The PDK used here is IHP SG13G2 with a modified .lib file: the timing, capacitance and power values were changed, while the .lef, .gds and wire RC files are unchanged. All results below are for the modified .lib, and differ from what the original PDK gives.

<file path="config.mk">
export PLATFORM = ihp-sg13g2
export DESIGN_NAME = alu_sequencer
export DESIGN_NICKNAME = d
export VERILOG_FILES = /design/src/rtl/alu_sequencer_pkg.sv /design/src/rtl/alu_sequencer_alu.sv /design/src/rtl/alu_sequencer.sv
export SDC_FILE = /design/constraint.sdc
export NUM_CORES = 1
export LEC_CHECK = 0
export BUFFER_PORTS_ARGS = -buffer_cell sg13g2_buf_2
export CELL_PAD_IN_SITES_DETAIL_PLACEMENT = 0
export CELL_PAD_IN_SITES_GLOBAL_PLACEMENT = 1
export CORE_MARGIN = 22
export CORE_UTILIZATION = 49
export CTS_BUF_LIST = sg13g2_buf_16
export DETAILED_ROUTE_END_ITERATION = 8
export LIB_FILES = /design/modified/sg13g2_stdcell_typ_1p20V_25C.lib
export PLACE_DENSITY = 0.95
export RECOVER_POWER = 25
export SYNTH_ARGS = -nofsm -noshare
export SYNTH_HDL_FRONTEND = slang
export SYNTH_SLANG_ARGS = --single-unit
</file>
<file path="constraint.sdc">
create_clock -name clk -period 4.4 [get_ports clk]
set_input_delay 0.88 -clock clk [delete_from_list [all_inputs] [get_ports clk]]
set_output_delay 0.88 -clock clk [all_outputs]
set_load 0.005 [all_outputs]
</file>
<file path="src/rtl/alu_sequencer_pkg.sv">
`default_nettype none
// ============================================================================
// Module   : alu_seq_pkg
// Purpose  : Shared types and constants for the ALU sequencer: operation
//            codes, sequencer states, flag bit positions, per-op flag masks,
//            ALU enable positions and the combinational op decoder.
// Ports    : none (package)
// Revision : 1.0 - initial release
// ============================================================================
package alu_seq_pkg;

  typedef enum logic [3:0] {
    OP_ADC   = 4'd0,
    OP_SBC   = 4'd1,
    OP_CMP   = 4'd2,
    OP_AND   = 4'd3,
    OP_ORA   = 4'd4,
    OP_EOR   = 4'd5,
    OP_ASL   = 4'd6,
    OP_LSR   = 4'd7,
    OP_ROL   = 4'd8,
    OP_ROR   = 4'd9,
    OP_INC   = 4'd10,
    OP_DEC   = 4'd11,
    OP_BIT   = 4'd12,
    OP_IDX16 = 4'd13
  } alu_op_e;

  typedef enum logic [1:0] {
    S_IDLE = 2'd0,
    S_EXEC = 2'd1,
    S_FIX  = 2'd2,
    S_RESP = 2'd3
  } state_e;

  // Bit positions inside the {N,V,Z,C} flag and mask vectors.
  localparam int FLAG_N = 3;
  localparam int FLAG_V = 2;
  localparam int FLAG_Z = 1;
  localparam int FLAG_C = 0;

  localparam logic [3:0] MASK_NVZC = 4'b1111;
  localparam logic [3:0] MASK_NZC  = 4'b1011;
  localparam logic [3:0] MASK_NZ   = 4'b1010;
  localparam logic [3:0] MASK_NVZ  = 4'b1110;
  localparam logic [3:0] MASK_NONE = 4'b0000;

  // One-hot ALU enable positions.
  localparam int ALU_EN_W = 8;
  localparam int EN_SUM   = 0;
  localparam int EN_AND   = 1;
  localparam int EN_ORA   = 2;
  localparam int EN_EOR   = 3;
  localparam int EN_ASL   = 4;
  localparam int EN_LSR   = 5;
  localparam int EN_ROL   = 6;
  localparam int EN_ROR   = 7;

  typedef enum logic [1:0] {
    CIN_ZERO = 2'd0,
    CIN_ONE  = 2'd1,
    CIN_FLAG = 2'd2
  } cin_sel_e;

  typedef struct packed {
    logic [ALU_EN_W-1:0] en;
    logic                inv;
    cin_sel_e            cin_sel;
    logic                b_zero;
    logic [3:0]          mask;
    logic                wr;
  } op_ctrl_t;

  function automatic logic op_is_legal(input logic [3:0] op);
    return (op <= OP_IDX16);
  endfunction

  // Pass-1 ALU controls, flag mask and write-back for each op. The IDX16
  // fix-up pass is a fixed a_hi+0+1 and is not described here.
  function automatic op_ctrl_t op_decode(input logic [3:0] op);
    op_ctrl_t ctl;
    ctl = '0;
    case (op)
      OP_ADC:   begin ctl.en[EN_SUM] = 1'b1; ctl.cin_sel = CIN_FLAG; ctl.mask = MASK_NVZC; ctl.wr = 1'b1; end
      OP_SBC:   begin ctl.en[EN_SUM] = 1'b1; ctl.inv = 1'b1; ctl.cin_sel = CIN_FLAG; ctl.mask = MASK_NVZC; ctl.wr = 1'b1; end
      OP_CMP:   begin ctl.en[EN_SUM] = 1'b1; ctl.inv = 1'b1; ctl.cin_sel = CIN_ONE; ctl.mask = MASK_NZC; end
      OP_AND:   begin ctl.en[EN_AND] = 1'b1; ctl.mask = MASK_NZ; ctl.wr = 1'b1; end
      OP_ORA:   begin ctl.en[EN_ORA] = 1'b1; ctl.mask = MASK_NZ; ctl.wr = 1'b1; end
      OP_EOR:   begin ctl.en[EN_EOR] = 1'b1; ctl.mask = MASK_NZ; ctl.wr = 1'b1; end
      OP_ASL:   begin ctl.en[EN_ASL] = 1'b1; ctl.cin_sel = CIN_FLAG; ctl.mask = MASK_NZC; ctl.wr = 1'b1; end
      OP_LSR:   begin ctl.en[EN_LSR] = 1'b1; ctl.cin_sel = CIN_FLAG; ctl.mask = MASK_NZC; ctl.wr = 1'b1; end
      OP_ROL:   begin ctl.en[EN_ROL] = 1'b1; ctl.cin_sel = CIN_FLAG; ctl.mask = MASK_NZC; ctl.wr = 1'b1; end
      OP_ROR:   begin ctl.en[EN_ROR] = 1'b1; ctl.cin_sel = CIN_FLAG; ctl.mask = MASK_NZC; ctl.wr = 1'b1; end
      // INC/DEC use B=0: A+0+1 and A+FF+0 respectively.
      OP_INC:   begin ctl.en[EN_SUM] = 1'b1; ctl.b_zero = 1'b1; ctl.cin_sel = CIN_ONE; ctl.mask = MASK_NZ; ctl.wr = 1'b1; end
      OP_DEC:   begin ctl.en[EN_SUM] = 1'b1; ctl.b_zero = 1'b1; ctl.inv = 1'b1; ctl.mask = MASK_NZ; ctl.wr = 1'b1; end
      OP_BIT:   begin ctl.en[EN_AND] = 1'b1; ctl.mask = MASK_NVZ; end
      OP_IDX16: begin ctl.en[EN_SUM] = 1'b1; end
      default:  ctl = '0;
    endcase
    return ctl;
  endfunction

endpackage
`default_nettype wire

</file>
<file path="src/rtl/alu_sequencer_alu.sv">
`default_nettype none
// ============================================================================
// Module   : ALU
// Purpose  : 8-bit combinational ALU: add with optional B inversion, AND,
//            ORA, EOR, and the four shift/rotate operations.
// Ports    : a, b      - operands (shifts use a only)
//            cin, inv  - carry in, invert b before the adder
//            en        - one-hot function enable; all-zero yields 0
//            res       - result byte
//            cout, ovf - carry out (shifted-out bit for shifts), signed
//                        overflow of the add; both 0 for logic ops
// Revision : 1.0 - initial release
// ============================================================================
module ALU
  import alu_seq_pkg::*;
(
  input  logic [7:0]          a,
  input  logic [7:0]          b,
  input  logic                cin,
  input  logic                inv,
  input  logic [ALU_EN_W-1:0] en,
  output logic [7:0]          res,
  output logic                cout,
  output logic                ovf
);

  logic [7:0] b_eff;
  logic [8:0] sum;

  always_comb begin
    b_eff = inv ? ~b : b;
    sum   = {1'b0, a} + {1'b0, b_eff} + {8'h00, cin};
    res   = 8'h00;
    cout  = 1'b0;
    ovf   = 1'b0;
    if (en[EN_SUM]) begin
      res  = sum[7:0];
      cout = sum[8];
      // Overflow: both adder inputs share a sign that the result lacks.
      ovf  = (a[7] == b_eff[7]) && (sum[7] != a[7]);
    end else if (en[EN_AND]) begin
      res = a & b;
    end else if (en[EN_ORA]) begin
      res = a | b;
    end else if (en[EN_EOR]) begin
      res = a ^ b;
    end else if (en[EN_ASL]) begin
      res  = {a[6:0], 1'b0};
      cout = a[7];
    end else if (en[EN_LSR]) begin
      res  = {1'b0, a[7:1]};
      cout = a[0];
    end else if (en[EN_ROL]) begin
      res  = {a[6:0], cin};
      cout = a[7];
    end else if (en[EN_ROR]) begin
      res  = {cin, a[7:1]};
      cout = a[0];
    end
  end

endmodule
`default_nettype wire

</file>
<file path="src/rtl/alu_sequencer.sv">
`default_nettype none
// ============================================================================
// Module   : alu_sequencer
// Purpose  : Request/response controller owning the shared 8-bit ALU. Runs
//            one op per handshake, including the two-pass 16-bit indexed add.
// Ports    : clk, rst                  - clock, synchronous active-high reset
//            req_valid/req_ready       - request handshake (ready only in IDLE)
//            req_op, req_a, req_b,
//            req_a_hi, req_c           - op code, operands, base high, carry
//            rsp_valid/rsp_ready       - response handshake
//            rsp_data                  - {8'h00,result} or IDX16 address
//            rsp_wr, rsp_flags,
//            rsp_fmask                 - write-back, {N,V,Z,C}, update mask
//            rsp_page_cross, rsp_err   - IDX16 low carry, illegal op
// Revision : 1.0 - initial release
// ============================================================================
module alu_sequencer
  import alu_seq_pkg::*;
(
  input  logic        clk,
  input  logic        rst,
  input  logic        req_valid,
  output logic        req_ready,
  input  logic [3:0]  req_op,
  input  logic [7:0]  req_a,
  input  logic [7:0]  req_b,
  input  logic [7:0]  req_a_hi,
  input  logic        req_c,
  output logic        rsp_valid,
  input  logic        rsp_ready,
  output logic [15:0] rsp_data,
  output logic        rsp_wr,
  output logic [3:0]  rsp_flags,
  output logic [3:0]  rsp_fmask,
  output logic        rsp_page_cross,
  output logic        rsp_err
);

  state_e      state_q, state_d;
  logic [3:0]  op_q, op_d;
  logic [7:0]  a_q, a_d, b_q, b_d, a_hi_q, a_hi_d;
  logic        c_q, c_d;
  logic [15:0] data_q, data_d;
  logic        wr_q, wr_d, pc_q, pc_d, err_q, err_d;
  logic [3:0]  flags_q, flags_d, fmask_q, fmask_d;

  op_ctrl_t            ctl;
  logic [7:0]          alu_a, alu_b, alu_res;
  logic                alu_cin, alu_inv, alu_cout, alu_ovf;
  logic [ALU_EN_W-1:0] alu_en;
  logic [3:0]          flags_calc;

  // ALU drive: idle (all enables 0) except in EXEC and FIX.
  always_comb begin
    ctl     = op_decode(op_q);
    alu_a   = a_q;
    alu_b   = ctl.b_zero ? 8'h00 : b_q;
    alu_inv = 1'b0;
    alu_cin = 1'b0;
    alu_en  = '0;
    case (state_q)
      S_EXEC: begin
        alu_en  = ctl.en;
        alu_inv = ctl.inv;
        case (ctl.cin_sel)
          CIN_ONE:  alu_cin = 1'b1;
          CIN_FLAG: alu_cin = c_q;
          default:  alu_cin = 1'b0;
        endcase
      end
      S_FIX: begin
        // High-byte carry fix-up: a_hi + 0 + 1.
        alu_en[EN_SUM] = 1'b1;
        alu_a          = a_hi_q;
        alu_b          = 8'h00;
        alu_cin        = 1'b1;
      end
      default: ;
    endcase
  end

  ALU u_alu (
    .a    (alu_a),
    .b    (alu_b),
    .cin  (alu_cin),
    .inv  (alu_inv),
    .en   (alu_en),
    .res  (alu_res),
    .cout (alu_cout),
    .ovf  (alu_ovf)
  );

  always_comb begin
    state_d = state_q;
    op_d    = op_q;
    a_d     = a_q;
    b_d     = b_q;
    a_hi_d  = a_hi_q;
    c_d     = c_q;
    data_d  = data_q;
    wr_d    = wr_q;
    flags_d = flags_q;
    fmask_d = fmask_q;
    pc_d    = pc_q;
    err_d   = err_q;

    flags_calc         = 4'b0000;
    flags_calc[FLAG_N] = alu_res[7];
    flags_calc[FLAG_V] = alu_ovf;
    flags_calc[FLAG_Z] = (alu_res == 8'h00);
    flags_calc[FLAG_C] = alu_cout;
    // BIT takes N/V straight from the memory operand; Z still comes from A&B.
    if (op_q == OP_BIT) begin
      flags_calc[FLAG_N] = b_q[7];
      flags_calc[FLAG_V] = b_q[6];
    end

    case (state_q)
      S_IDLE: begin
        if (req_valid) begin
          op_d   = req_op;
          a_d    = req_a;
          b_d    = req_b;
          a_hi_d = req_a_hi;
          c_d    = req_c;
          if (op_is_legal(req_op)) begin
            state_d = S_EXEC;
          end else begin
            // Illegal codes skip the ALU and answer on the next cycle.
            state_d = S_RESP;
            data_d  = 16'h0000;
            wr_d    = 1'b0;
            flags_d = 4'b0000;
            fmask_d = MASK_NONE;
            pc_d    = 1'b0;
            err_d   = 1'b1;
          end
        end
      end
      S_EXEC: begin
        err_d = 1'b0;
        if (op_q == OP_IDX16) begin
          // High byte assumes no carry; FIX overwrites it if there was one.
          data_d  = {a_hi_q, alu_res};
          wr_d    = 1'b0;
          flags_d = 4'b0000;
          fmask_d = MASK_NONE;
          pc_d    = alu_cout;
          state_d = alu_cout ? S_FIX : S_RESP;
        end else begin
          data_d  = {8'h00, alu_res};
          wr_d    = ctl.wr;
          flags_d = flags_calc;
          fmask_d = ctl.mask;
          pc_d    = 1'b0;
          state_d = S_RESP;
        end
      end
      S_FIX: begin
        data_d  = {alu_res, data_q[7:0]};
        state_d = S_RESP;
      end
      S_RESP: begin
        if (rsp_ready) state_d = S_IDLE;
      end
      default: state_d = S_IDLE;
    endcase
  end

  always_ff @(posedge clk) begin
    if (rst) begin
      state_q <= S_IDLE;
      op_q    <= 4'h0;
      a_q     <= 8'h00;
      b_q     <= 8'h00;
      a_hi_q  <= 8'h00;
      c_q     <= 1'b0;
      data_q  <= 16'h0000;
      wr_q    <= 1'b0;
      flags_q <= 4'b0000;
      fmask_q <= 4'b0000;
      pc_q    <= 1'b0;
      err_q   <= 1'b0;
    end else begin
      state_q <= state_d;
      op_q    <= op_d;
      a_q     <= a_d;
      b_q     <= b_d;
      a_hi_q  <= a_hi_d;
      c_q     <= c_d;
      data_q  <= data_d;
      wr_q    <= wr_d;
      flags_q <= flags_d;
      fmask_q <= fmask_d;
      pc_q    <= pc_d;
      err_q   <= err_d;
    end
  end

  assign req_ready      = (state_q == S_IDLE);
  assign rsp_valid      = (state_q == S_RESP);
  assign rsp_data       = data_q;
  assign rsp_wr         = wr_q;
  assign rsp_flags      = flags_q;
  assign rsp_fmask      = fmask_q;
  assign rsp_page_cross = pc_q;
  assign rsp_err        = err_q;

endmodule
`default_nettype wire
</file>
<file path="ihp-sg13g2_excerpts/config.mk">
# Some lines of ihp-sg13g2/config.mk
# A value set with ?= is a default, which the design's own settings replace.
export DONT_USE_CELLS += \
sg13g2_lgcp_1 \
sg13g2_sighold \
sg13g2_slgcp_1 \
sg13g2_dfrbp_2
export IO_PLACER_V ?= Metal2
export IO_PLACER_H ?= Metal3
export CORE_MARGIN ?= 17.5
export PLACE_DENSITY ?= 0.65
export MIN_ROUTING_LAYER    ?= Metal2
export MAX_ROUTING_LAYER    ?= Metal5
</file>
<file path="ihp-sg13g2_excerpts/tech.lef">
# Some lines of ihp-sg13g2/lef/sg13g2_tech.lef
LAYER Metal2
  TYPE ROUTING ;
  DIRECTION VERTICAL ;
  PITCH 0.48 ;
  WIDTH 0.20 ;
END Metal2
LAYER Metal3
  TYPE ROUTING ;
  DIRECTION HORIZONTAL ;
  PITCH 0.42 ;
  WIDTH 0.20 ;
END Metal3
LAYER Metal4
  TYPE ROUTING ;
  DIRECTION VERTICAL ;
  PITCH 0.48 ;
  WIDTH 0.20 ;
END Metal4
LAYER Metal5
  TYPE ROUTING ;
  DIRECTION HORIZONTAL ;
  PITCH 0.42 ;
  WIDTH 0.20 ;
END Metal5
# Some lines of ihp-sg13g2/lef/sg13g2_stdcell.lef
SITE CoreSite
  CLASS CORE ;
  SIZE 0.48 BY 3.78 ;
END CoreSite
</file>
<file path="ihp-sg13g2_excerpts/setRC.tcl">
# Some lines of ihp-sg13g2/setRC.tcl
# Resistance in kohm and capacitance in pF, per um of wire. Final timing uses extracted values instead.
set_layer_rc -layer Metal2 -resistance 2.53519E-03 -capacitance 1.69121E-04
set_layer_rc -layer Metal3 -resistance 1.54329E-03 -capacitance 1.82832E-04
set_layer_rc -layer Metal4 -resistance 6.31424E-04 -capacitance 1.66454E-04
set_layer_rc -layer Metal5 -resistance 6.84051E-04 -capacitance 8.57431E-05
set_wire_rc -signal -resistance 2.07259E-03 -capacitance 1.73072E-04
set_wire_rc -clock -resistance 2.48603E-03 -capacitance 1.44812E-04
</file>
<file path="ihp-sg13g2_excerpts/modified/cells.lib">
/* Modified .lib (not the original IHP SG13G2 values) */
/* An excerpt, not the whole library; the values are the modified ones that the flow read. It holds,
   for a selection of cell families, the type with the most total area after synthesis of the first
   run. It also covers part of the worst setup path after synthesis of the first run. Delay tables
   are given for some arcs of that path, cut to the rows and columns near its slews and loads. Of an
   arc's conditions, only those that set its delay on the path are kept. The other tables are
   samples, cut to their first index points. Everything else is left out. */
/* /design/modified/sg13g2_stdcell_typ_1p20V_25C.lib (modified) */
library (sg13g2_stdcell_typ_1p20V_25C) {
  delay_model : table_lookup;
  capacitive_load_unit (1,pf);
  leakage_power_unit : "1pW";
  time_unit : "1ns";
  voltage_unit : "1V";
  nom_voltage : 1.2;
  power_lut_template (POWER_7x7ds1) {
    variable_1 : input_transition_time;
    variable_2 : total_output_net_capacitance;
  }
  lu_table_template (TIMING_DELAY_7x7ds1) {
    variable_1 : input_net_transition;
    variable_2 : total_output_net_capacitance;
  }
  power_lut_template (passive_POWER_7x1ds1) {
    variable_1 : input_transition_time;
  }
  cell (sg13g2_a21oi_1) {
    area : 9.072;
    cell_leakage_power : 101.885;
    pin (Y) {
      direction : "output";
      function : "!((A1*A2)+B1)";
      timing () {
        related_pin : "A1";
        timing_sense : negative_unate;
        timing_type : combinational;
        cell_rise (TIMING_DELAY_7x7ds1) {
          index_1 ("0.0186, 0.0966, 0.174");
          index_2 ("0.001, 0.0234, 0.039");
          values ( \
            "0.0384664, 0.146536, 0.220364", \
            "0.0595712, 0.173153, 0.247328", \
            "0.071124, 0.195531, 0.270649" \
          );
        }
      }
      internal_power () {
        related_pin : "B1";
        rise_power (POWER_7x7ds1) {
          index_1 ("0.0186, 0.0966, 0.174");
          index_2 ("0.001, 0.0234, 0.039");
          values ( \
            "0.00251345, 0.00301494, 0.00296867", \
            "0.00244683, 0.00273601, 0.00278984", \
            "0.00261942, 0.00265021, 0.0027169" \
          );
        }
      }
    }
    pin (A1) {
      direction : "input";
      capacitance : 0.00262211;
    }
    pin (A2) {
      direction : "input";
      capacitance : 0.00265306;
    }
    pin (B1) {
      direction : "input";
      capacitance : 0.00250411;
    }
  }
  cell (sg13g2_and2_1) {
    area : 9.072;
    cell_leakage_power : 88.0704;
    pin (X) {
      direction : "output";
      function : "(A*B)";
      timing () {
        related_pin : "A";
        timing_sense : positive_unate;
        timing_type : combinational;
        cell_rise (TIMING_DELAY_7x7ds1) {
          index_1 ("0.0186, 0.0966");
          index_2 ("0.001, 0.0234, 0.039");
          values ( \
            "0.0696124, 0.141836, 0.187724", \
            "0.103412, 0.176657, 0.222466" \
          );
        }
      }
    }
    pin (A) {
      direction : "input";
      capacitance : 0.00264426;
    }
    pin (B) {
      direction : "input";
      capacitance : 0.00263756;
    }
  }
  cell (sg13g2_buf_1) {
    area : 7.2576;
    cell_leakage_power : 66.1902;
    pin (X) {
      direction : "output";
      function : "A";
    }
    pin (A) {
      direction : "input";
      capacitance : 0.00244446;
    }
  }
  cell (sg13g2_buf_2) {
    area : 9.072;
    pin (X) {
      direction : "output";
      function : "A";
      timing () {
        related_pin : "A";
        timing_sense : positive_unate;
        timing_type : combinational;
        cell_fall (TIMING_DELAY_7x7ds1) {
          index_1 ("0.0186, 0.0966, 0.174");
          index_2 ("0.001, 0.0468");
          values ( \
            "0.053722, 0.10786", \
            "0.0856493, 0.140931", \
            "0.10664, 0.163598" \
          );
        }
      }
    }
    pin (A) {
      direction : "input";
      capacitance : 0.0028288;
    }
  }
  cell (sg13g2_dfrbpq_1) {
    area : 48.9888;
    cell_leakage_power : 638.145;
    pin (Q) {
      direction : "output";
      function : "IQ";
      timing () {
        related_pin : "CLK";
        timing_sense : non_unate;
        timing_type : rising_edge;
        cell_rise (TIMING_DELAY_7x7ds1) {
          index_1 ("0.0186, 0.0966");
          index_2 ("0.001, 0.0234, 0.039");
          values ( \
            "0.153186, 0.217125, 0.259575", \
            "0.190005, 0.254508, 0.297071" \
          );
        }
      }
    }
    pin (CLK) {
      direction : "input";
      capacitance : 0.00268659;
      internal_power () {
        rise_power (passive_POWER_7x1ds1) {
          index_1 ("0.0186, 0.0966, 0.174");
          values ( \
            "0.0134771, 0.0130058, 0.013038" \
          );
        }
      }
    }
    pin (D) {
      direction : "input";
      capacitance : 0.00137703;
    }
    pin (RESET_B) {
      direction : "input";
      capacitance : 0.00493406;
    }
    ff (IQ,IQN) {
      clear : "RESET_B'";
      clocked_on : "CLK";
      next_state : "D";
    }
  }
  cell (sg13g2_inv_1) {
    area : 5.4432;
    cell_leakage_power : 37.1719;
    pin (Y) {
      direction : "output";
      function : "!(A)";
      timing () {
        related_pin : "A";
        timing_sense : negative_unate;
        timing_type : combinational;
        cell_rise (TIMING_DELAY_7x7ds1) {
          index_1 ("0.0186, 0.0966");
          index_2 ("0.001, 0.0234, 0.039");
          values ( \
            "0.0300245, 0.123949, 0.18708", \
            "0.0581568, 0.185973, 0.251619" \
          );
        }
      }
    }
    pin (A) {
      direction : "input";
      capacitance : 0.00344094;
    }
  }
  cell (sg13g2_mux2_1) {
    area : 18.144;
    cell_leakage_power : 214.315;
    pin (X) {
      direction : "output";
      function : "(!S*A0)+(S*A1)";
      timing () {
        related_pin : "S";
        timing_sense : negative_unate;
        timing_type : combinational;
        when : "(A0 * !A1)";
        cell_fall (TIMING_DELAY_7x7ds1) {
          index_1 ("0.0186, 0.0966");
          index_2 ("0.001, 0.0234");
          values ( \
            "0.163556, 0.241527", \
            "0.202951, 0.280836" \
          );
        }
      }
    }
    pin (A0) {
      direction : "input";
      capacitance : 0.00272494;
    }
    pin (A1) {
      direction : "input";
      capacitance : 0.00282692;
    }
    pin (S) {
      direction : "input";
      capacitance : 0.0049493;
    }
  }
  cell (sg13g2_nand2_1) {
    area : 7.2576;
    cell_leakage_power : 54.4346;
    pin (Y) {
      direction : "output";
      function : "!(A*B)";
      internal_power () {
        related_pin : "B";
        rise_power (POWER_7x7ds1) {
          index_1 ("0.0186, 0.0966, 0.174");
          index_2 ("0.001, 0.0234");
          values ( \
            "0.00193733, 0.00208386", \
            "0.00178582, 0.00194866", \
            "0.00190137, 0.00188742" \
          );
        }
      }
    }
    pin (A) {
      direction : "input";
      capacitance : 0.00253962;
    }
    pin (B) {
      direction : "input";
      capacitance : 0.00262075;
    }
  }
  cell (sg13g2_nand3b_1) {
    area : 12.7008;
    pin (Y) {
      direction : "output";
      function : "!(!A_N*B*C)";
      timing () {
        related_pin : "B";
        timing_sense : negative_unate;
        timing_type : combinational;
        cell_fall (TIMING_DELAY_7x7ds1) {
          index_1 ("0.0966, 0.174");
          index_2 ("0.001, 0.0234, 0.039");
          values ( \
            "0.0672532, 0.187529, 0.265373", \
            "0.0813532, 0.213343, 0.292622" \
          );
        }
      }
    }
    pin (A_N) {
      direction : "input";
      capacitance : 0.00195585;
    }
    pin (B) {
      direction : "input";
      capacitance : 0.00261632;
    }
    pin (C) {
      direction : "input";
      capacitance : 0.00263106;
    }
  }
  cell (sg13g2_nor2_1) {
    area : 7.2576;
    cell_leakage_power : 94.5328;
    pin (Y) {
      direction : "output";
      function : "!(A+B)";
    }
    pin (A) {
      direction : "input";
      capacitance : 0.00279743;
    }
    pin (B) {
      direction : "input";
      capacitance : 0.00268554;
    }
  }
  cell (sg13g2_nor4_1) {
    area : 10.8864;
    pin (Y) {
      direction : "output";
      function : "!(A+B+C+D)";
      timing () {
        related_pin : "C";
        timing_sense : negative_unate;
        timing_type : combinational;
        cell_fall (TIMING_DELAY_7x7ds1) {
          index_1 ("0.0186, 0.0966, 0.174");
          index_2 ("0.001, 0.0234");
          values ( \
            "0.0254099, 0.070092", \
            "0.0514906, 0.111218", \
            "0.0663445, 0.142708" \
          );
        }
      }
    }
    pin (A) {
      direction : "input";
      capacitance : 0.00274781;
    }
    pin (B) {
      direction : "input";
      capacitance : 0.00276276;
    }
    pin (C) {
      direction : "input";
      capacitance : 0.00273454;
    }
    pin (D) {
      direction : "input";
      capacitance : 0.00260598;
    }
  }
  cell (sg13g2_o21ai_1) {
    area : 9.072;
    cell_leakage_power : 149.435;
    pin (Y) {
      direction : "output";
      function : "!((A1+A2)*B1)";
      timing () {
        related_pin : "A2";
        timing_sense : negative_unate;
        timing_type : combinational;
        cell_rise (TIMING_DELAY_7x7ds1) {
          index_1 ("0.0186, 0.0966, 0.174");
          index_2 ("0.001, 0.0234, 0.039");
          values ( \
            "0.0824622, 0.305073, 0.456468", \
            "0.123935, 0.355309, 0.5072", \
            "0.153044, 0.404381, 0.556889" \
          );
        }
      }
    }
    pin (A1) {
      direction : "input";
      capacitance : 0.00300068;
    }
    pin (A2) {
      direction : "input";
      capacitance : 0.00297313;
    }
    pin (B1) {
      direction : "input";
      capacitance : 0.00285657;
    }
  }
  cell (sg13g2_or3_1) {
    area : 12.7008;
    cell_leakage_power : 78.0307;
    pin (X) {
      direction : "output";
      function : "(A+B+C)";
      timing () {
        related_pin : "B";
        timing_sense : positive_unate;
        timing_type : combinational;
        cell_rise (TIMING_DELAY_7x7ds1) {
          index_1 ("0.0966, 0.174");
          index_2 ("0.001, 0.0234");
          values ( \
            "0.10387, 0.173226", \
            "0.130322, 0.200996" \
          );
        }
      }
    }
    pin (A) {
      direction : "input";
      capacitance : 0.0031909;
    }
    pin (B) {
      direction : "input";
      capacitance : 0.00310898;
    }
    pin (C) {
      direction : "input";
      capacitance : 0.00295579;
    }
  }
  cell (sg13g2_tiehi) {
    area : 7.2576;
    cell_leakage_power : 50.5175;
    pin (L_HI) {
      direction : "output";
      function : "1";
    }
  }
  cell (sg13g2_xnor2_1) {
    area : 14.5152;
    cell_leakage_power : 165.552;
    pin (Y) {
      direction : "output";
      function : "!(A^B)";
      timing () {
        related_pin : "A";
        timing_sense : non_unate;
        timing_type : combinational;
        cell_rise (TIMING_DELAY_7x7ds1) {
          index_1 ("0.0186, 0.0966, 0.174");
          index_2 ("0.001, 0.0234");
          values ( \
            "0.0582038, 0.199464", \
            "0.0876734, 0.233884", \
            "0.105981, 0.263613" \
          );
        }
      }
    }
    pin (A) {
      direction : "input";
      capacitance : 0.00455365;
    }
    pin (B) {
      direction : "input";
      capacitance : 0.00412153;
    }
  }
}
</file>
Results with the modified .lib:
After elaboration in Yosys (flattened, before gate mapping)
Index checks and enable logic that the tools add are counted. W data, S select, Z words.

Input bits: 33. Flip-flop bits (word level): 58. Word-level logic and storage cells: 130.

$lt $le $gt $ge: 1. Equality and inequality tests: 23. Reductions and logical operators: 21. Add/sub/neg operators: 2. Bitwise logic cells: 5. Muxes and demuxes: 65.

Operators by type and width (count): $mux W8 (12); $mux W16 (3); $pmux W16 S3 (1); $mux W1 (29); $eq A4 B4 Y1 const B (6); $eq A4 B3 Y1 const B (4); $mux W4 (4); $pmux W4 S2 (2); $pmux W4 S4 (1); $pmux W1 S2 (6); $reduce_or A6 Y1 (2); $reduce_or A11 Y1 (1); $reduce_or A5 Y1 (2); $add A8 B8 Y9 (1); $add A9 B1 Y9 (1); $and A8 B8 Y8 (1); $eq A4 B2 Y1 const B (2); $logic_not A8 Y1 (1); $mux W2 (4); $not A8 Y8 (1); $or A8 B8 Y8 (1); $pmux W2 S4 (1); $reduce_or A2 Y1 (4); $xor A8 B8 Y8 (1); other kinds (20) (26).

Depth between registers and ports, before layout
Gate-level depths: netlist of the first run.

Word-level depth: 17. Mapped depth: 14. Depth with buffers taken out: 10.

Cells and area by module
A second synthesis of the first run with hierarchy kept.

Cell total of the unflattened synthesis: 547. Area, all modules: 7440.0 um^2.

By module, submodules not included: alu_sequencer (area an instance 5315.8 um^2, instances 1, sequential area each 2792.4 um^2, cells each 331); ALU (area an instance 2124.2 um^2, instances 1, sequential area each 0.0 um^2, cells each 216).

Worst setup path before layout of the first run
OpenSTA, ideal clock, no wires.

Path type: flip-flop to flip-flop. From: reg state_q[0]. To: reg flags_q[1] (netlist: rsp_flags[1]). Clock period less this slack: 1.760 ns. Slack: 2.640 ns. Path buffers: 3. Cell stages (with the launch flop): 14. Data arrival time: 1.630 ns. Data required time: 4.269 ns. Path through: dfrbpq_1 buf_4 nand2b_1 buf_2 mux2_1 buf_2 nor4_1 or3_1 nor4_1 or3_1 o21ai_1 nand3b_1 or4_1 o21ai_1.

Cells in the longest elaborated chain, start to end: 13. Elaborated cells between the ends (all ways): 31. Classes of those cells: add/sub: 2; eq/ne: 4; mux: 17; bitwise: 4; reduce/logical: 4.

Ends and longest elaborated chain: start: declaration (line alu_sequencer.sv:39) `state_e state_q, state_d;`; start signal: assignment (line alu_sequencer.sv:185) `state_q <= state_d;`; branches (longest 13 deep; another with $add A8 B8 Y9); end signal: assignment (line alu_sequencer.sv:193) `flags_q <= flags_d;`; end: declaration (line alu_sequencer.sv:45) `logic [3:0] flags_q, flags_d, fmask_q, fmask_d;`.

Several ways; the timed one is not identified. A chain may end at the register's enable or synchronous reset.

Worst setup path in the final report of the first run
From: reg op_q[1]. To: reg flags_q[1] (netlist: rsp_flags[1]).

Cells in the longest elaborated chain, start to end: 17. Elaborated cells between the ends (all ways): 58. Classes of those cells: add/sub: 2; eq/ne: 15; mux: 29; bitwise: 4; reduce/logical: 8.

Ends and longest elaborated chain: start: declaration (line alu_sequencer.sv:40) `logic [3:0] op_q, op_d;`; start signal: assignment (line alu_sequencer.sv:186) `op_q <= op_d;`; branches (longest 15 deep; another with $add A8 B8 Y9); $mux W4 * (line alu_sequencer.sv:142) `if (op_q == OP_IDX16) begin`; $pmux W4 S2 * (line alu_sequencer.sv:118) `case (state_q)`.

Every way passes the cells marked *.

The excerpt's cells in the synthesized netlist of the first run
Instances and area: dfrbpq_1 (count 57, area of all instances 2792.4 um^2); nand2_1 (count 103, area of all instances 747.5 um^2); a21oi_1 (count 68, area of all instances 616.9 um^2); o21ai_1 (count 34, area of all instances 308.4 um^2); nor2_1 (count 41, area of all instances 297.6 um^2); buf_1 (count 31, area of all instances 225.0 um^2); and2_1 (count 18, area of all instances 163.3 um^2); mux2_1 (count 8, area of all instances 145.2 um^2); xnor2_1 (count 8, area of all instances 116.1 um^2); or3_1 (count 8, area of all instances 101.6 um^2); nand3b_1 (count 7, area of all instances 88.9 um^2); buf_2 (count 9, area of all instances 81.6 um^2); nor4_1 (count 6, area of all instances 65.3 um^2); inv_1 (count 9, area of all instances 49.0 um^2); tiehi (count 1, area of all instances 7.3 um^2); other types (21) (count 146, area of all instances 1659.0 um^2); all cells (count 554, area of all instances 7465.1 um^2).

Slew, load and delay along the worst setup path after synthesis of the first run
OpenSTA, ideal clock, no wires.

Path type: flip-flop to flip-flop. Launch clock arrival: 0.0000 ns.

Arc by arc: dfrbpq_1 (arc CLK to Q, edges rise to rise, slew at the input 0.0000 ns, fanout 1, load 0.0042 pF, arc delay 0.1534 ns, output arrival 0.1534 ns); buf_4 (arc A to X, edges rise to rise, slew at the input 0.0287 ns, fanout 9, load 0.0236 pF, arc delay 0.0834 ns, output arrival 0.2368 ns); nand2b_1 (arc A_N to Y, edges rise to rise, slew at the input 0.0360 ns, fanout 1, load 0.0029 pF, arc delay 0.0540 ns, output arrival 0.2908 ns); buf_2 (arc A to X, edges rise to rise, slew at the input 0.0238 ns, fanout 7, load 0.0261 pF, arc delay 0.0854 ns, output arrival 0.3762 ns); mux2_1 (arc S to X, edges rise to fall, slew at the input 0.0562 ns, fanout 1, load 0.0028 pF, arc delay 0.1887 ns, output arrival 0.5649 ns); buf_2 (arc A to X, edges fall to fall, slew at the input 0.0412 ns, fanout 8, load 0.0219 pF, arc delay 0.0879 ns, output arrival 0.6528 ns); nor4_1 (arc C to Y, edges fall to rise, slew at the input 0.0410 ns, fanout 1, load 0.0032 pF, arc delay 0.1133 ns, output arrival 0.7661 ns); or3_1 (arc B to X, edges rise to rise, slew at the input 0.1024 ns, fanout 2, load 0.0058 pF, arc delay 0.1208 ns, output arrival 0.8868 ns); nor4_1 (arc C to Y, edges rise to fall, slew at the input 0.0387 ns, fanout 1, load 0.0028 pF, arc delay 0.0361 ns, output arrival 0.9230 ns); or3_1 (arc C to X, edges fall to fall, slew at the input 0.0491 ns, fanout 3, load 0.0082 pF, arc delay 0.1524 ns, output arrival 1.0754 ns); o21ai_1 (arc A2 to Y, edges fall to rise, slew at the input 0.0515 ns, fanout 1, load 0.0027 pF, arc delay 0.1172 ns, output arrival 1.1926 ns); nand3b_1 (arc B to Y, edges rise to fall, slew at the input 0.0972 ns, fanout 4, load 0.0108 pF, arc delay 0.1201 ns, output arrival 1.3127 ns); or4_1 (arc C to X, edges fall to fall, slew at the input 0.0996 ns, fanout 1, load 0.0029 pF, arc delay 0.2062 ns, output arrival 1.5189 ns); o21ai_1 (arc A1 to Y, edges fall to rise, slew at the input 0.0433 ns, fanout 1, load 0.0014 pF, arc delay 0.1106 ns, output arrival 1.6295 ns).

Data arrival time: 1.6295 ns. Data required time: 4.2692 ns. Slack: 2.6397 ns.

Results with the modified .lib:
==> impl_results.md, run 1 <==
- GRT Resource Usage Total: 0.09299
- Critical Path Slowest Stage Cell: o21ai_1
- TNS Setup: 0 ns
- Netlist cell types: 36
- Pre-CTS WS: 2.102 ns
- Switching pwr: 366.4 uW
- Seq pwr share: 0.489
- Final setup margin: 2.028 ns
- Die width: 167.4 um
- Via Count: 4572
- Top cells by area, synth: dfrbpq_1 (37%), nand2_1 (10%), a21oi_1 (8.3%)
- N_taps: 0
- Post-cts repair resize count: 0
- Hold_buf cts: 0
- Max Cap Viol: 0
- Area grow syn2layout: 21.97%
- Syn Inst Count: approximately 550
- Synth warnings: 1
- Final setup viols: 0
- Vias in the first global route: 4499
- DRC: 0
- Worst-Margin Slew: 0.5214 ns
- Vias per Instance: 6.588
- Worst EP required: 4.46 ns
- Synth top area share: 0.3741
- CTS tree: built
- CTS sink cnt: 57
- Root Buffer: buf_16
- CTS H-tree lvls: 4
- Crit end category: flip-flop
- Register area share after synthesis: 0.3741
- CP delay by family, top: compound AO/OA/AOI/OAI gates
- Drt initial violations: 328
- Antenna cell count: 0
- Clock latency on the worst-skew pair: 0.19 ns
- Power share of the clock group: 0.393
- Postcts setup bufs: 0
- Fin. max-slew vios: 0
- Die footprint: 28040 sq um
- Arr. time, crit path: around 2.4 ns
- Max Clk Rate: 421.6 MHz
- CP max FO: 6
- Top cells by count, synth: nand2_1 (103), a21oi_1 (68), dfrbpq_1 (57)
- Initial antenna violation count: 0
- Port Buffer Count: 61
- Cell with the most instances after synthesis: nand2_1
- Gr ovfl total: 0
- Row count: 32
- Clock Tree Buf Depth: 2
- Rel. slew slack: 0.7921
- Startpoint Class: flip-flop
- Largest area contributor in the netlist: dfrbpq_1
- Clock transition at path regs: 0.02 ns
- Internal power: roughly 1500 uW
- Final Util: 0.6103
- Hold Path Cell Cnt: 2
- Max VDD drop: 3722 uV
- DIE HEIGHT: 167.4 um
- Switch share: 0.1946
- Final worst-path cycle share: 0.5390
- Final nets: 722
- Clk_skew: roughly 0.014 ns
- Buffers & Inverters on Critical Path: 2
- Largest net degree at the start of global routing: 17
- WHS Endpoint: rsp_fmask[0]
- Total chip power: 1883 uW
- #FFs+latches synth: 57
- TritonCTS Buffers: 17
- Ports: just over 60
- Detailed-route wire length per cell: 27.03 um
- Crit-path cells: xnor2_1, o21ai_1, buf_1, buf_1, a21oi_2, o21ai_1, a21oi_1, or3_1, o21ai_1, nand3b_1, or4_1, o21ai_1
- Lkg Pwr: 0.3558 uW
- R2R cell count: 12
- Final Hold Vio Count: 0
- Drt total wl: 18760 um
- Most used cell, CP: o21ai_1
- RSZ-0062 raised after global routing: no
- Starting density of the core: 0.5004
- Post-layout minimum cycle time: 2.372 ns
- R2R Setup Slk: 2.03 ns
- Slowest stage delay, CP: 0.38 ns
- Core area: 14920 sq um
- Most common flop cell mapped by yosys: dfrbpq_1
- First-pass GRT wire length: 29830 um
- Pins over their fanout limit: 1
- Min-delay src: rsp_fmask[0]
- Mapped Area: 7466 sq um
- HP Class: flip-flop to flip-flop
- Critical path class: flip-flop to flip-flop
- Hpwl dp: around 15000 um
- Fraction of layout cells with a size suffix above 1: 0.09798
- Pwr/cell area: about 210 nW/um^2
- Comb power frac: 0.118
- Antenna-violating nets left: 0
- Worst r2r src: op_q[1]
- Gp weighted congestion: 0.5437
- Synth Area per Inst: 13.48 sq um
- DR pass1 iterations: 5
- Reg2reg end: rsp_flags[1]
- Failing checks: max-fanout violations
- Status: complete, but fails checks
-- sequential cells by signal (all words and copies together), names as in the netlist, 2 cells and up --
name,count
a_hi_q,8
a_q,8
b_q,8
op_q,4
rsp_data,16
rsp_flags,4
rsp_fmask,3
state_q,2
-- per-stage QoR --
step / instance area [sq um] / hold slack [ns] / std cells
floorplan: 7873 / 0.2526 / 610
global placement: 8334 / 0.2645 / 670
detailed placement: 8334 / 0.2699 / 670
CTS: 9143 / 0.2754 / 694
global route: 9106 / 0.2860 / 694
finish: 9106 / 0.2705 / 694
-- kinds of logic after synthesis --
family / count (synthesis) / synth area share
buffers and inverters: 57 / 0.06465
XOR/XNOR: 9 / 0.01750
flip-flops: 57 / 0.3741
AND/OR/NAND/NOR: 262 / 0.3036
other: 1 / 0.0009722
AO/OA/AOI/OAI: 160 / 0.2198
multiplexers: 8 / 0.01944
-- cells in the final DEF, fill, tap and decap left out, types with 8 or more instances in the layout --
cell and count:
a21oi_1 68, and2_1 18, a22oi_1 30, nand2b_1 11, buf_1 66, nand2_1 103, o21ai_1 34, or3_1 8
nor3_1 13, or2_1 8, buf_2 41, tiehi 57, inv_1 16, nand3_1 19, nor2_1 41, xnor2_1 8
dfrbpq_1 57, a221oi_1 14, buf_16 17, a21o_1 9, mux2_1 8
-- power by group through the flow --
stage | Sequential, uW | Clock [uW] | Combinational [uW]
after CTS | 921 | 748 | 218
after floorplan | 919 | 0 | 158
after detailed placement | 927 | 0 | 216
after global placement | 926 | 0 | 211
after global routing | 924 | 769 | 244
final | 921 | 741 | 221
-- tightest hold or removal path, delay by kind of cell (launching register included) --
kind             cells  cell delay [ns]
flip-flops           1             0.17
AO/OA/AOI/OAI        1             0.04
AND/OR/NAND/NOR      1             0.03
-- worst max path at each step --
stage | slack, ns | cells past startpoint | end | from
global placement | 2.21 | 12 | rsp_flags[1] | op_q[0]
global route | 1.89 | 12 | rsp_flags[1] | op_q[0]
CTS | 2.10 | 12 | rsp_flags[1] | op_q[0]
finish | 2.03 | 12 | rsp_flags[1] | op_q[1]
detailed placement | 2.10 | 12 | rsp_flags[1] | op_q[0]
floorplan | 2.64 | 13 | rsp_flags[1] | state_q[0]
-- cell type report --
type	instances	area, sq um
clock inverter	7	38.10
inverter	10	56.25
timing repair buffer	107	851.0
fill	821	5815
clock buffer	17	771.1
sequential	57	2792
tie	57	413.7
multi-input combinational	439	4184
-- metal layers --
layer,global-route usage,share of wire,wire [um]
Metal4,0.008861,0.087,1633
Metal3,0.1392,0.41,7653
Metal2,0.2365,0.50,9328
Metal5,0,0.0076,143
(Power assumes the default switching activity.)
==> inputs of run 2 (changes only) <==
--- a/config.mk
+++ b/config.mk
@@ -9,11 +9,11 @@
 export CELL_PAD_IN_SITES_DETAIL_PLACEMENT = 0
 export CELL_PAD_IN_SITES_GLOBAL_PLACEMENT = 1
 export CORE_MARGIN = 22
-export CORE_UTILIZATION = 49
+export CORE_UTILIZATION = 45
 export CTS_BUF_LIST = sg13g2_buf_16
 export DETAILED_ROUTE_END_ITERATION = 8
 export LIB_FILES = /design/modified/sg13g2_stdcell_typ_1p20V_25C.lib
-export PLACE_DENSITY = 0.95
+export PLACE_DENSITY = 0.91
 export RECOVER_POWER = 25
 export SYNTH_ARGS = -nofsm -noshare
 export SYNTH_HDL_FRONTEND = slang
==> constraint.sdc (replaced) <==
create_clock -name clk -period 2.4 [get_ports clk]
set_input_delay 0.48 -clock clk [delete_from_list [all_inputs] [get_ports clk]]
set_output_delay 0.48 -clock clk [all_outputs]
set_load 0.005 [all_outputs]
Results with the modified .lib:
==> impl_results.md, run 2 (synthesized netlist as in run 1, its figures left out) <==
- Status: complete, but fails checks (unchanged)
- Failing checks: max-fanout violations (unchanged)
- CP max FO: 8 (was 6)
- TritonCTS Buffers: 17 (unchanged)
- First-pass GRT wire length: 29660 um (was 29830 um)
- Detailed-route wire length per cell: 27.36 um (was 27.03 um)
- Hold_buf cts: 0 (unchanged)
- Dpl cells: 676 (was 670)
- Starting density of the core: 0.4653 (was 0.5004)
- Clock Tree Buf Depth: 2 (unchanged)
- TNS Setup: 0 ns (unchanged)
- N_taps: 0 (unchanged)
- Fraction of layout cells with a size suffix above 1: 0.1000 (was 0.09798)
- Most used cell, CP: o21ai_1 (unchanged)
- Postcts setup bufs: 0 (unchanged)
- Clk_skew: 0.01097 ns (was 0.01427 ns)
- Hpwl dp: 15250 um (was 14840 um)
- Drt total wl: 19150 um (was 18760 um)
- Post-layout minimum cycle time: 2.179 ns (was 2.372 ns)
- Row count: 33 (was 32)
- Crit-path cells: xnor2_1, o21ai_1, buf_1, buf_1, a21oi_2, o21ai_1, a21oi_1, or3_1, o21ai_1, nand3b_1, or4_1, o21ai_1 (unchanged)
- Max VDD drop: 6233 uV (was 3722 uV)
- Clock transition at path regs: 0.02 ns (about the same)
- Gp weighted congestion: 0.5383 (was 0.5437)
- Metal4 wire length: 1567 um (was 1633 um)
- Vias per Instance: 6.550 (was 6.588)
- Root Buffer: buf_16 (unchanged)
- Vias in the first global route: 4314 (was 4499)
- Number of flip-flops in the largest register: 16 (unchanged)
- Rel. slew slack: 0.7625 (was 0.7921)
- CTS H-tree lvls: 4 (unchanged)
- Worst-Margin Slew: 0.5955 ns (was 0.5214 ns)
- CTS sink cnt: 57 (unchanged)
- Most frequent cells in the layout: nand2_1 (103), buf_1 (70), a21oi_1 (68) (was nand2_1 (103), a21oi_1 (68), buf_1 (66))
- Arr. time, crit path: 2.24 ns (was 2.43 ns)
- CP delay by family, top: compound AO/OA/AOI/OAI gates (unchanged)
- Worst EP required: 2.46 ns (was 4.46 ns)
- Gr ovfl total: 0 (unchanged)
- Routed wl Metal3: 7827 um (was 7653 um)
- Final nets: 728 (was 722)
- DR pass1 iterations: 5 (unchanged)
- Final setup viols: 0 (unchanged)
- Max Clk Rate: 458.9 MHz (was 421.6 MHz)
- Pins over their fanout limit: 1 (unchanged)
- Area grow syn2layout: 22.60% (was 21.97%)
- Fin. max-slew vios: 0 (unchanged)
- Lkg Pwr: 0.4127 uW (was 0.3558 uW)
- Initial antenna violation count: 0 (unchanged)
- Largest net degree at the start of global routing: 17 (unchanged)
- HP Class: flip-flop to flip-flop (unchanged)
- Die footprint: 29860 sq um (was 28040 sq um)
- Final Non-Filler Cells: 700 (was 694)
- Critical Path Slowest Stage Cell: dfrbpq_1 (was o21ai_1)
- DRC: 0 (unchanged)
- Buffers & Inverters on Critical Path: 2 (unchanged)
- Slowest stage delay, CP: 0.22 ns (was 0.38 ns)
- Ports: 62 (unchanged)
- RSZ-0062 raised after global routing: no (unchanged)
- DIE HEIGHT: 172.8 um (was 167.4 um)
- Antenna cell count: 0 (unchanged)
- GRT Resource Usage Total: 0.08673 (was 0.09299)
- Max Cap Viol: 0 (unchanged)
- Startpoint Class: flip-flop (unchanged)
- Die width: 172.8 um (was 167.4 um)
- Core area: 16050 sq um (was 14920 sq um)
- DRT Metal2 WL: 9639 um (was 9328 um)
- Final worst-path cycle share: 0.9080 (was 0.5390)
- Drt initial violations: 408 (was 328)
- Via Count: 4585 (was 4572)
- Critical path class: flip-flop to flip-flop (unchanged)
- Port Buffer Count: 61 (unchanged)
- Post-cts repair resize count: 0 (unchanged)
- Antenna-violating nets left: 0 (unchanged)
- Commonest non-fill, non-tap cell in the layout: nand2_1 (unchanged)
- Final Hold Vio Count: 0 (unchanged)
- Crit end category: flip-flop (unchanged)
- Clock latency on the worst-skew pair: 0.19 ns (about the same)
- Pwr/cell area: 377.7 nW/um^2 (was 206.8 nW/um^2)
- CTS tree: built (unchanged)
run 2: cell types whose count changed in the layout (fill, tap and decap cells not counted):
cell and delta:
buf_1 +4, buf_2 +2
run 2: worst paths after layout:
path / end / slack (ns) / startpoint / cells past startpoint
setup / recovery: rsp_flags[1] / 0.22 / op_q[0] / 12
hold / removal: c_q / 0.27 / c_q / 2
setup reg to reg: rsp_flags[1] / 0.22 / op_q[0] / 12
hold reg to reg: c_q / 0.27 / c_q / 2
run 2: area by class of cell:
class,count,area (sq um)
multi-input cells,439,4184
clock inverters,7,38.10
inverters,10,56.25
fillers,919,6893
flip-flops and latches,57,2792
tie cells,57,413.7
repair buffers,113,898.1
clock buffers,17,771.1
run 2: per-layer routing:
metal,share of wire,global-route usage,vias to the layer above
Metal5,0.0060,0,-
Metal1,-,-,2229
Metal3,0.41,0.1247,259
Metal2,0.50,0.2334,2081
Metal4,0.082,0.002400,16
run 2: where the power goes:
group | internal (uW) | total [uW] | switching (uW)
combinational | 158 | 411 | 252
sequential | 1660 | 1690 | 31.0
clock | 967 | 1360 | 391
run 2: tightest hold or removal path, cell delays in order (launching register included):
cell,delay (ns)
dfrbpq_1,0.17
nand2_1,0.03
a21oi_1,0.04
run 2: stage by stage:
step / setup WS [ns] / area (sq um) / hold WS [ns] / total power (uW) / util
final: 0.2209 / 9154 / 0.2714 / 3457 / 0.5704
after global routing: 0.07434 / 9154 / 0.2892 / 3556 / 0.5704
after CTS: 0.2645 / 9186 / 0.2727 / 3464 / 0.5725
after detailed placement: 0.2842 / 8377 / 0.2674 / 2101 / 0.5220
after global placement: 0.3103 / 8377 / 0.2642 / 2094 / 0.5220
after floorplan: 0.6397 / 7873 / 0.2526 / 1975 / -
